[config.mk]
export PLATFORM = ihp-sg13g2
export DESIGN_NAME = demux_1_to_3
export DESIGN_NICKNAME = d
export VERILOG_FILES = /design/src/rtl/demux_1_to_3_pkg.sv /design/src/rtl/demux_1_to_3_out_slot.sv /design/src/rtl/demux_1_to_3.sv
export SDC_FILE = /design/constraint.sdc
export NUM_CORES = 1
export LEC_CHECK = 0
export ABC_AREA = 1
export BUFFER_PORTS_ARGS = -buffer_cell sg13g2_buf_2
export CELL_PAD_IN_SITES_DETAIL_PLACEMENT = 0
export CELL_PAD_IN_SITES_GLOBAL_PLACEMENT = 1
export CORE_ASPECT_RATIO = 2
export CORE_UTILIZATION = 30
export DETAILED_ROUTE_END_ITERATION = 16
export GPL_TIMING_DRIVEN = 0
export MAX_ROUTING_LAYER = Metal4
export PLACE_DENSITY_LB_ADDON = 0.1
export SYNTH_ARGS = -nofsm -noshare
export SYNTH_HDL_FRONTEND = slang
export SYNTH_HIERARCHICAL = 1
export SYNTH_SLANG_ARGS = --single-unit
export TNS_END_PERCENT = 100
[constraint.sdc]
create_clock -name clock -period 1.5 [get_ports clock]
set_clock_uncertainty 0.15 [all_clocks]
set_input_delay 0.15 -clock clock [delete_from_list [all_inputs] [get_ports clock]]
set_output_delay 0.15 -clock clock [all_outputs]
set_load 0.005 [all_outputs]
[src/rtl/demux_1_to_3_pkg.sv]
// demux_1_to_3_pkg: datapath word width and channel select codes shared with the 3-to-1 mux
package demux_1_to_3_pkg;
  localparam int WORD_W = 16;
  localparam logic [1:0] SEL_CH0 = 2'b00;
  localparam logic [1:0] SEL_CH1 = 2'b01;
  localparam logic [1:0] SEL_CH2 = 2'b10;
  localparam logic [1:0] SEL_BAD = 2'b11;
endpackage

[src/rtl/demux_1_to_3_out_slot.sv]
// out_slot: one-entry holding register with load, drain and valid tracking
module out_slot
  import demux_1_to_3_pkg::*;
#(
  parameter int WIDTH = WORD_W
) (
  input  logic             clock,
  input  logic             reset,
  input  logic             i_load,
  input  logic             i_ready,
  input  logic [WIDTH-1:0] i_data,
  output logic             o_valid,
  output logic             o_free,
  output logic [WIDTH-1:0] o_data
);
  logic             r_valid;
  logic [WIDTH-1:0] r_data;
  always_ff @(posedge clock) begin
    if (reset) begin
      r_valid <= 1'b0;
      r_data  <= '0;
    end else if (i_load) begin
      r_valid <= 1'b1;
      r_data  <= i_data;
    end else if (i_ready) begin
      r_valid <= 1'b0;
    end
  end
  // a drain in the same cycle frees the slot for a new word
  assign o_free  = !r_valid || i_ready;
  assign o_valid = r_valid;
  assign o_data  = r_data;
endmodule

[src/rtl/demux_1_to_3.sv]
// demux_1_to_3: registered 1-to-3 demultiplexer with per-channel holding slots and drop counter
module demux_1_to_3
  import demux_1_to_3_pkg::*;
#(
  parameter int WIDTH     = WORD_W,
  parameter int ERR_CNT_W = 8
) (
  input  logic                 clock,
  input  logic                 reset,
  input  logic [WIDTH-1:0]     data_in,
  input  logic [1:0]           select,
  input  logic                 valid_in,
  output logic                 ready_in,
  output logic [WIDTH-1:0]     data_out0,
  output logic [WIDTH-1:0]     data_out1,
  output logic [WIDTH-1:0]     data_out2,
  output logic                 valid_out0,
  output logic                 valid_out1,
  output logic                 valid_out2,
  input  logic                 ready_out0,
  input  logic                 ready_out1,
  input  logic                 ready_out2,
  output logic [ERR_CNT_W-1:0] drop_count,
  output logic                 error
);
  logic [2:0]           w_load;
  logic [2:0]           w_free;
  logic [2:0]           w_valid;
  logic [2:0]           w_ready;
  logic [WIDTH-1:0]     w_data [3];
  logic                 w_drop;
  logic [ERR_CNT_W-1:0] r_drop_count;
  logic                 r_error;
  assign w_ready = {ready_out2, ready_out1, ready_out0};
  genvar i;
  generate
    for (i = 0; i < 3; i++) begin : g_slot
      assign w_load[i] = valid_in && (select == 2'(i)) && w_free[i];
      out_slot #(.WIDTH(WIDTH)) u_slot (
        .clock   (clock),
        .reset   (reset),
        .i_load  (w_load[i]),
        .i_ready (w_ready[i]),
        .i_data  (data_in),
        .o_valid (w_valid[i]),
        .o_free  (w_free[i]),
        .o_data  (w_data[i])
      );
    end
  endgenerate
  always_comb begin
    ready_in = (select == SEL_CH0) ? w_free[0] :
               (select == SEL_CH1) ? w_free[1] :
               (select == SEL_CH2) ? w_free[2] : 1'b1;
  end
  assign w_drop = valid_in && (select == SEL_BAD);
  always_ff @(posedge clock) begin
    if (reset) begin
      r_drop_count <= '0;
      r_error      <= 1'b0;
    end else if (w_drop) begin
      r_drop_count <= (r_drop_count == '1) ? r_drop_count : r_drop_count + 1'b1;
      r_error      <= 1'b1;
    end
  end
  assign data_out0  = w_data[0];
  assign data_out1  = w_data[1];
  assign data_out2  = w_data[2];
  assign valid_out0 = w_valid[0];
  assign valid_out1 = w_valid[1];
  assign valid_out2 = w_valid[2];
  assign drop_count = r_drop_count;
  assign error      = r_error;
endmodule

[ihp-sg13g2_excerpts/config.mk]
# From ihp-sg13g2/config.mk (excerpt)
# A value set with ?= is a default, which the design's own settings replace.
export DONT_USE_CELLS += \
sg13g2_lgcp_1 \
sg13g2_sighold \
sg13g2_slgcp_1 \
sg13g2_dfrbp_2
export IO_PLACER_V ?= Metal2
export IO_PLACER_H ?= Metal3
export CORE_MARGIN ?= 17.5
export PLACE_DENSITY ?= 0.65
export MIN_ROUTING_LAYER    ?= Metal2
export MAX_ROUTING_LAYER    ?= Metal5
[ihp-sg13g2_excerpts/tech.lef]
# From ihp-sg13g2/lef/sg13g2_tech.lef (excerpt)
LAYER Metal1
  TYPE ROUTING ;
  DIRECTION HORIZONTAL ;
  PITCH 0.42 ;
  WIDTH 0.16 ;
END Metal1
LAYER Metal2
  TYPE ROUTING ;
  DIRECTION VERTICAL ;
  PITCH 0.48 ;
  WIDTH 0.20 ;
END Metal2
LAYER Metal3
  TYPE ROUTING ;
  DIRECTION HORIZONTAL ;
  PITCH 0.42 ;
  WIDTH 0.20 ;
END Metal3
LAYER Metal4
  TYPE ROUTING ;
  DIRECTION VERTICAL ;
  PITCH 0.48 ;
  WIDTH 0.20 ;
END Metal4
LAYER Metal5
  TYPE ROUTING ;
  DIRECTION HORIZONTAL ;
  PITCH 0.42 ;
  WIDTH 0.20 ;
END Metal5
# From ihp-sg13g2/lef/sg13g2_stdcell.lef (excerpt)
SITE CoreSite
  CLASS CORE ;
  SIZE 0.48 BY 3.78 ;
END CoreSite
[ihp-sg13g2_excerpts/setRC.tcl]
# From ihp-sg13g2/setRC.tcl (excerpt)
# Resistance in kohm and capacitance in pF, per um of wire. Final timing uses extracted values instead.
set_layer_rc -layer Metal2 -resistance 2.53519E-03 -capacitance 1.69121E-04
set_layer_rc -layer Metal3 -resistance 1.54329E-03 -capacitance 1.82832E-04
set_layer_rc -layer Metal4 -resistance 6.31424E-04 -capacitance 1.66454E-04
set_layer_rc -layer Metal5 -resistance 6.84051E-04 -capacitance 8.57431E-05
set_wire_rc -signal -resistance 2.07259E-03 -capacitance 1.73072E-04
set_wire_rc -clock -resistance 2.48603E-03 -capacitance 1.44812E-04
[ihp-sg13g2_excerpts/cells.lib]
/* Parts of the Liberty data used for synthesis and timing (excerpt, values as in the source). It
   holds, for a selection of cell families, the type with the most instances after synthesis of run
   1. Some cells of the worst setup path after layout of run 1 are included. Some of that path's
   arcs have their delay table, in full. Further tables are examples, with their first few index
   points only. Other cells, attributes and tables are omitted. */
/* ihp-sg13g2/lib/sg13g2_stdcell_typ_1p20V_25C.lib */
library (sg13g2_stdcell_typ_1p20V_25C) {
  delay_model : table_lookup;
  capacitive_load_unit (1,pf);
  leakage_power_unit : "1pW";
  time_unit : "1ns";
  voltage_unit : "1V";
  nom_temperature : 25;
  nom_voltage : 1.2;
  operating_conditions (sg13g2_stdcell_typ_1p20V_25C) {
    process : 1;
    temperature : 25;
    voltage : 1.2;
  }
  lu_table_template (TIMING_DELAY_7x7ds1) {
    variable_1 : input_net_transition;
    variable_2 : total_output_net_capacitance;
  }
  power_lut_template (passive_POWER_7x1ds1) {
    variable_1 : input_transition_time;
  }
  cell (sg13g2_buf_2) {
    area : 9.072;
    pin (X) {
      direction : "output";
      function : "A";
      timing () {
        related_pin : "A";
        timing_sense : positive_unate;
        timing_type : combinational;
        cell_rise (TIMING_DELAY_7x7ds1) {
          index_1 ("0.0186, 0.0966, 0.174, 0.3294, 0.6408, 1.263, 2.5074");
          index_2 ("0.001, 0.0468, 0.078, 0.1296, 0.216, 0.36, 0.6");
          values ( \
            "0.0560683, 0.126202, 0.169967, 0.241918, 0.362315, 0.562233, 0.895548", \
            "0.0935084, 0.164723, 0.20844, 0.280341, 0.400506, 0.601202, 0.934418", \
            "0.117733, 0.190429, 0.234213, 0.306203, 0.42641, 0.626761, 0.960431", \
            "0.152792, 0.229717, 0.272788, 0.344359, 0.46425, 0.664215, 0.997503", \
            "0.200937, 0.287749, 0.330368, 0.401223, 0.520785, 0.719891, 1.05289", \
            "0.26609, 0.368462, 0.411913, 0.48229, 0.601108, 0.800279, 1.13212", \
            "0.354724, 0.48041, 0.528316, 0.600564, 0.719995, 0.917843, 1.24889" \
          );
        }
      }
    }
    pin (A) {
      direction : "input";
      capacitance : 0.00261926;
    }
  }
  cell (sg13g2_dfrbpq_1) {
    area : 48.9888;
    cell_leakage_power : 510.516;
    pin (Q) {
      direction : "output";
      function : "IQ";
      timing () {
        related_pin : "CLK";
        timing_sense : non_unate;
        timing_type : rising_edge;
        cell_fall (TIMING_DELAY_7x7ds1) {
          index_1 ("0.0186, 0.0966, 0.174, 0.3294, 0.6408, 1.263, 2.5074");
          index_2 ("0.001, 0.0234, 0.039, 0.0648, 0.108, 0.18, 0.3");
          values ( \
            "0.154285, 0.209118, 0.243731, 0.300859, 0.396453, 0.555453, 0.820278", \
            "0.191894, 0.246853, 0.281603, 0.338701, 0.434144, 0.593605, 0.857955", \
            "0.217177, 0.272107, 0.306819, 0.363899, 0.459339, 0.618299, 0.883161", \
            "0.253708, 0.308658, 0.343414, 0.400468, 0.495945, 0.654813, 0.919667", \
            "0.304544, 0.359502, 0.394272, 0.451322, 0.546755, 0.705678, 0.97054", \
            "0.373717, 0.428682, 0.463415, 0.520528, 0.615938, 0.774976, 1.03977", \
            "0.460282, 0.51517, 0.549932, 0.607023, 0.702482, 0.861511, 1.12629" \
          );
        }
      }
    }
    pin (CLK) {
      direction : "input";
      capacitance : 0.00276968;
      internal_power () {
        rise_power (passive_POWER_7x1ds1) {
          index_1 ("0.0186, 0.0966, 0.174");
          values ( \
            "0.0110468, 0.0106605, 0.0106869" \
          );
        }
      }
    }
    pin (D) {
      direction : "input";
      capacitance : 0.00141962;
    }
    pin (RESET_B) {
      direction : "input";
      capacitance : 0.00508666;
    }
    ff (IQ,IQN) {
      clear : "RESET_B'";
      clocked_on : "CLK";
      next_state : "D";
    }
  }
  cell (sg13g2_inv_1) {
    area : 5.4432;
    cell_leakage_power : 63.0032;
    pin (Y) {
      direction : "output";
      function : "!(A)";
    }
    pin (A) {
      direction : "input";
      capacitance : 0.00286745;
    }
  }
  cell (sg13g2_nand3_1) {
    area : 9.072;
    pin (Y) {
      direction : "output";
      function : "!(A*B*C)";
      timing () {
        related_pin : "C";
        timing_sense : negative_unate;
        timing_type : combinational;
        cell_fall (TIMING_DELAY_7x7ds1) {
          index_1 ("0.0186, 0.0966, 0.174, 0.3294, 0.6408, 1.263, 2.5074");
          index_2 ("0.001, 0.0234, 0.039, 0.0648, 0.108, 0.18, 0.3");
          values ( \
            "0.0571511, 0.192513, 0.285443, 0.439264, 0.696317, 1.12471, 1.839", \
            "0.0828929, 0.223763, 0.317191, 0.471129, 0.728545, 1.15743, 1.87152", \
            "0.099889, 0.250183, 0.344842, 0.499122, 0.756678, 1.18554, 1.8998", \
            "0.123249, 0.295429, 0.395541, 0.55316, 0.811579, 1.24064, 1.95658", \
            "0.153729, 0.37037, 0.482429, 0.65214, 0.919915, 1.35218, 2.06685", \
            "0.191117, 0.4857, 0.621321, 0.817591, 1.11162, 1.56554, 2.29138", \
            "0.248953, 0.650458, 0.832689, 1.07665, 1.42319, 1.93123, 2.70611" \
          );
        }
      }
    }
    pin (A) {
      direction : "input";
      capacitance : 0.00287977;
    }
    pin (B) {
      direction : "input";
      capacitance : 0.00300949;
    }
    pin (C) {
      direction : "input";
      capacitance : 0.00297917;
    }
  }
  cell (sg13g2_nor2_2) {
    area : 10.8864;
    cell_leakage_power : 165.861;
    pin (Y) {
      direction : "output";
      function : "!(A+B)";
    }
    pin (A) {
      direction : "input";
      capacitance : 0.00580332;
    }
    pin (B) {
      direction : "input";
      capacitance : 0.00560432;
    }
  }
}
Cells and area after synthesis of run 1, for the excerpt's cell types
{ "synth_cells_by_type": {"columns": ["cell_type", "n", "area_um2"], "rows": [
  ["dfrbpq_1", 60, 2939.3],
  ["nor2_2", 57, 620.5],
  ["inv_1", 15, 81.6],
  ["nand3_1", 11, 99.8],
  ["other types (16)", 153, 2010.4],
  ["all cells", 296, 5751.6]
]} }

Cell delays on the worst setup path of the routed design of run 1
Extracted parasitics: loads include the wires, and delays are computed at the effective capacitance, not at the whole load.
{ "layout_launch": {"path_type": "reg2reg", "launch_clock_arrival_ns": 0.2898} }
{ "layout_arcs": {"columns": ["cell_type", "pins", "edges", "wire_delay_in_ns", "input_slew_ns", "fanout", "load_cap_pF", "arc_delay_ns"], "rows": [
  ["dfrbpq_1", "CLK -> Q", "rise -> fall", 0.0000, 0.0261, 2, 0.0094, 0.1783],
  ["nand2_1", "B -> Y", "fall -> rise", 0.0001, 0.0374, 2, 0.0248, 0.1042],
  ["nand3_1", "C -> Y", "rise -> fall", 0.0010, 0.1116, 2, 0.0095, 0.1405],
  ["nor2_2", "A -> Y", "fall -> rise", 0.0000, 0.1064, 1, 0.0274, 0.1514],
  ["buf_16", "A -> X", "rise -> rise", 0.0008, 0.1302, 8, 0.1007, 0.1238],
  ["buf_16", "A -> X", "rise -> rise", 0.0015, 0.0418, 3, 0.0200, 0.0709],
  ["buf_2", "A -> X", "rise -> rise", 0.0000, 0.0200, 8, 0.0598, 0.1444],
  ["nor2_2", "A -> Y", "rise -> fall", 0.0014, 0.1280, 1, 0.0067, 0.0670],
  ["nor3_2", "B -> Y", "fall -> rise", 0.0001, 0.0412, 1, 0.0043, 0.0864]
]} }
{ "layout_path_end": {"arrival_ns": 1.3616, "required_time_ns": 1.5115, "path_slack_ns": 0.1498} }

==> run summary, run 1 <==
TAP cells -> 0
Crit. End Element -> flip-flop
worst path arrival time -> 1360 ps
CTS clk-pin slew, worst paths -> 30 ps
Die X -> 132.9 microns
synth warn -> 6
top cells by count, synth -> dfrbpq_1 (60), nor2_2 (57), nor2_1 (43)
grt ovf -> 0
outcome -> finished, violations left
R2R setup slack -> 150 ps
Syn Std Cell Area -> 5752 sq um
Metal4 Use GR -> 0.0002976
TritonRoute pass-1 iters -> 4
achievable clock frequency -> 0.7407 GHz
fraction of layout cells with a size suffix above 1 -> 0.4435
Synth top area share -> 0.5110
Avg Inst Size Synth -> 19.43 sq um
critical path type -> flip-flop to flip-flop
slew margin rel. -> 0.8814
filler instances -> 1139
max-fanout violation count -> 1
DRT iter0 DRCs -> 102
#FFs+latches synth -> 60
via count -> 2352
overall routing resource usage -> 0.08422
DP Wirelength -> 10320 microns
final setup vio count -> 0
clk root buf -> buf_8
Max Cap Viol -> 0
via/cell ratio -> 4.830
Max VDD drop -> 5.387 mV
largest net degree at the start of global routing -> 17
dominant cell type by area after synthesis -> dfrbpq_1
antenna cells -> 0
Antenna Nets Post-Route -> 0
Top FF cell, synth -> dfrbpq_1
sequential-to-total area share from yosys stat -> 0.5110
fin util -> 0.4312
core area -> 18780 sq um
GPL Wtd Cong -> 0.6246
DRC -> 0
Hold Violations, Final -> 0
worst slew pin tran -> 297.3 ps
fin. max-slew vios -> 0
Worst Path Buf+Inv -> 3
number of global-route vias before repair -> 2639
Multi-input gate area -> 2065 sq um
Placement Rows -> 51
most numerous cell in the Yosys netlist -> dfrbpq_1
Metal2 GRT Util -> 0.1656
Num CTS Buffers -> 17
Cell Chain, Critical Path -> nand2_1, nand3_1, nor2_2, buf_16, buf_16, buf_2, nor2_2, nor3_2
Final Non-Filler Cells -> 487
startpoint types -> flip-flop
CP max FO -> 8
first-pass GRT wire length -> 19490 microns
overall die area -> 30680 sq um
RSZ-0062 raised after global routing -> no
Register Area -> 2939 sq um
CP required -> 1510 ps
Synth-to-Final Area Change -> 40.82%
HP Class -> input pin to flip-flop
Area contributors post-synth -> dfrbpq_1 (51%), nor2_2 (11%), nor3_2 (9.1%)
CTS Buffer Depth -> 2
input/output buffers -> 84
H-Tree Depth -> 4
Top Family by Delay on Critical Path -> simple AND/OR/NAND/NOR gates
Inst Count DP -> 447
Final Cycle Share -> 0.9001
busiest layer in global routing -> Metal2
clock latency on the worst-skew pair -> 290 ps
final-stage net count -> 509
Initial Utilization -> 0.3062
wire per inst -> 26.50 microns
LEAKAGE -> 730.8 nW
Metal3 Use GR -> 0.08620
Clock Sinks -> 60
TritonCTS clock tree -> done
Mapped Cells -> 296
Final Critical Period -> 1350 ps
Die Span Y -> 230.8 microns
final WL -> 12900 microns
synth unique cells -> 20
I/O pin count -> 85
pwr dens -> 598.6 nW/um^2
violated checks -> fanout limit
max incr delay on CP -> 180 ps
initial antenna violation count -> 0
CP max-delay cell -> dfrbpq_1
-- path summary, 6_finish.rpt --
| kind | to | cells past startpoint | from |
|---|---|---|---|
| worst min-delay path | g_slot[1].u_slot/o_data[12] | 3 | reset |
| worst max register to register | g_slot[0].u_slot/o_data[10] | 8 | g_slot[0].u_slot/o_valid |
| worst min register to register | error | 2 | error |
| worst max-delay path | g_slot[0].u_slot/o_data[10] | 8 | g_slot[0].u_slot/o_valid |
-- per-stage QoR --
| stage | worst slack, ps | power, W | instance area, sq um | TNS [ps] | hold WS (ps) |
|---|---|---|---|---|---|
| after floorplan | 364.4 | 0.002485 | 6158 | 0 | 52.72 |
| after global placement | 130.4 | 0.002620 | 6920 | 0 | 138.4 |
| after detailed placement | -128.6 | 0.002629 | 7000 | -1811 | 139.3 |
| after CTS | 10.22 | 0.004893 | 8087 | 0 | 20.60 |
| after global routing | 13.71 | 0.005000 | 8099 | 0 | 30.00 |
| final | 149.8 | 0.004849 | 8099 | 0 | 20.48 |
-- layer usage --
metal | wire, microns | part of all wire
Metal5 | 0 | 0
Metal4 | 78 | 0.0060
Metal3 | 5130 | 0.40
Metal2 | 7695 | 0.60
-- tightest hold or removal path, cell delays in order --
cell and delay [ps]:
buf_2 90, buf_4 140, nor3_2 40
-- registers in the layout, indices dropped and copies added (netlist names) --
| name | cells |
|---|---|
| drop_count | 8 |
| error | 1 |
| g_slot.u_slot/o_data | 48 |
| g_slot.u_slot/o_valid | 3 |
-- cell type report --
type / count / area share
buffer: 17 / 0.06720
clock buffer: 17 / 0.09252
clock inverter: 4 / 0.002688
inverter: 18 / 0.02285
multi-input combinational: 197 / 0.2549
sequential: 60 / 0.3629
tie: 60 / 0.05376
timing repair buffer: 114 / 0.1431
-- cells in the final DEF, fill, tap and decap left out --
cell type / count
buf_2: 88
buf_16: 25
nor3_2: 33
dlygate4sd3_1: 19
buf_8: 4
tiehi: 60
inv_1: 19
a21oi_1: 12
dfrbpq_1: 60
xnor2_1: 4
nor2_2: 58
nand2_2: 1
buf_4: 4
nand3_1: 11
nor3_1: 18
buf_1: 8
inv_16: 3
o21ai_1: 4
nand2_1: 12
xor2_1: 1
nand4_1: 1
nor2_1: 42
-- cell families (layout without fill, tap and decap cells) --
logic type             count (synthesis)  count (layout)  synth area share
AND/OR/NAND/NOR                      176             176            0.3192
flip-flops                            60              60            0.5110
buffers and inverters                 35             170            0.1268
AO/OA/AOI/OAI                         16              16           0.02524
XOR/XNOR                               5               5           0.01262
other                                  4              60          0.005047
-- power breakdown --
| part | switching (W) | internal (W) |
|---|---|---|
| clock network | 0.000616 | 0.00160 |
| registers | 0.0000264 | 0.00225 |
| logic | 0.000174 | 0.000177 |
| total | 0.000817 | 0.00403 |
-- repair_timing --
action                     in CTS  in global routing
setup endpoints to repair      16                 24
hold buffers                   19                  0
pin swaps                       0                  1
setup buffers                   0                  0
resized for setup               2                  4
hold endpoints to repair       51                  0
Power figures use the tool's default switching activity.
==> run 2: changes to the inputs <==
Settings changed: BUFFER_PORTS_ARGS -buffer_cell sg13g2_buf_2 to -buffer_cell sg13g2_buf_4, CAP_MARGIN set to 20, PLACE_DENSITY_LB_ADDON 0.1 to 0.15.
==> run 2 against run 1 <==
The run still ends with fanout limit unresolved. Global-route usage grew 0.10 points. Clock power is essentially flat. Maximum frequency shrank 5.9%. Worst setup slack lost 85 ps. Sequential share of layout area shrank 2.1 points. Sequential power is essentially flat. Total power grew 1.0%. Non-clock buffer count grew 3. Wire length grew 0.17%.
==> run summary, run 2 (same netlist as run 1, synthesis figures left out) <==
clk root buf -> buf_8
worst r2r path cells -> 7
grt ovf -> 0
DP Wirelength -> 10180 microns
final hold slack -> 11.71 ps
Fin Setup TNS -> 0 ps
Cell Chain, Critical Path -> nand2_1, nand2_1, nor3_2, buf_16, nor2_1, nor3_1, dlygate4sd3_1
CP startpoint -> g_slot[2].u_slot/o_valid
Initial Utilization -> 0.3062
DRC -> 0
core area -> 18780 sq um
fin. max-slew vios -> 0
Multi-input gate area -> 2065 sq um
dpl ws -> -170.8 ps
R2R setup slack -> 70 ps
Clock Sinks -> 60
Num CTS Buffers -> 17
fin worst setup slack -> 65.01 ps
Die Span Y -> 230.8 microns
critical path type -> flip-flop to flip-flop
antenna cells -> 0
GPL Wtd Cong -> 0.6469
TritonCTS clock tree -> done
Hold Violations, Final -> 0
Max Cap Viol -> 0
RR Endpoint -> g_slot[2].u_slot/o_data[13]
Register Area -> 2939 sq um
H-Tree Depth -> 4
filler instances -> 1143
Critical R2R Launch -> g_slot[2].u_slot/o_valid
overall die area -> 30680 sq um
max-fanout violation count -> 1
final WL -> 12930 microns
clock latency on the worst-skew pair -> 290 ps
final setup vio count -> 0
Placement Rows -> 51
wire per inst -> 26.38 microns
TAP cells -> 0
input/output buffers -> 84
number of global-route vias before repair -> 2734
DRT iter0 DRCs -> 76
crit-path most repeated cell -> nand2_1
leading cell type in the layout, fill and taps excluded -> buf_4
slew margin rel. -> 0.8868
Crit. End Element -> flip-flop
CP required -> 1530 ps
startpoint types -> flip-flop
overall routing resource usage -> 0.08526
first-pass GRT wire length -> 19790 microns
Inst Count DP -> 447
pwr dens -> 570.4 nW/um^2
CTS Buffer Depth -> 2
Final Cycle Share -> 0.9567
via count -> 2395
CP max FO -> 8
violated checks -> fanout limit
TritonRoute pass-1 iters -> 4
Die X -> 132.9 microns
CTS clk-pin slew, worst paths -> 30 ps
CP max-delay cell -> dlygate4sd3_1
fraction of layout cells with a size suffix above 1 -> 0.4408
final-stage net count -> 512
CP endpoint -> g_slot[2].u_slot/o_data[13]
worst path arrival time -> 1460 ps
Antenna Nets Post-Route -> 0
initial antenna violation count -> 0
Final Non-Filler Cells -> 490
I/O pin count -> 85
achievable clock frequency -> 0.6969 GHz
HP Class -> input pin to flip-flop
Largest register FFs -> 48
via/cell ratio -> 4.888
max incr delay on CP -> 390 ps
RSZ-0062 raised after global routing -> no
worst slew pin tran -> 283.9 ps
Max VDD drop -> 4.796 mV
largest net degree at the start of global routing -> 17
outcome -> finished, violations left
LEAKAGE -> 708.6 nW
most frequent cells in the layout -> buf_4 (88), dfrbpq_1 (60), tiehi (60)
Synth-to-Final Area Change -> 49.31%
Final Critical Period -> 1435 ps
## run 2: changes by cell type in the layout (fill, tap and decap cells not counted)
| cell | delta |
|---|---|
| buf_2 | -84 |
| buf_4 | +84 |
| buf_1 | +2 |
| dlygate4sd3_1 | +1 |
## run 2: layout make-up
class	instances	share of cell area
clock inverter	4	0.002535
multi-input combinational	197	0.2404
sequential	60	0.3423
tie	60	0.05071
timing repair buffer	117	0.1918
inverter	18	0.02155
clock buffer	17	0.08726
buffer	17	0.06338
## run 2: layer usage
layer   routed length, microns  track usage  share of wire
Metal5                       0            -              0
Metal2                    7511       0.1625           0.58
Metal3                    5338      0.09153           0.41
Metal4                      76            0         0.0059
## run 2: how the worst min path moves through the flow
stage                     depth (start not counted)  startpoint                  endpoint
after floorplan                                   1       reset             drop_count[0]
after global placement                            2       error                     error
after detailed placement                          2       error                     error
after CTS                                         4  ready_out0  g_slot[0].u_slot/o_valid
after global routing                              4  ready_out0  g_slot[0].u_slot/o_valid
final                                             4  ready_out0  g_slot[0].u_slot/o_valid
## run 2: repair_timing
action	4_1_cts	5_1_grt
gates resized for setup	4	2
hold endpoints to repair	50	0
setup endpoints to repair	18	15
hold buffers	20	0
pin swaps	0	2
setup buffers	0	2
## run 2: through the flow
stage	instance area, sq um	total power (W)	utilization
2_1_floorplan	6158	0.002485	-
3_3_place_gp	7377	0.002664	0.3927
3_5_place_dp	7457	0.002674	0.3970
4_1_cts	8569	0.004959	0.4562
5_1_grt	8588	0.005067	0.4572
6_report	8588	0.004898	0.4572
## run 2: where the power goes
group          internal (W)  switching (W)
logic              0.000221       0.000177
registers           0.00225      0.0000290
clock network       0.00160       0.000616
total               0.00408       0.000822
## run 2: worst max-delay path, delay by kind of cell, from the launching register on
kind	cells	cell delay (ps)
buffers and inverters	2	530
and+or+nand+nor	5	450
DFF	1	180
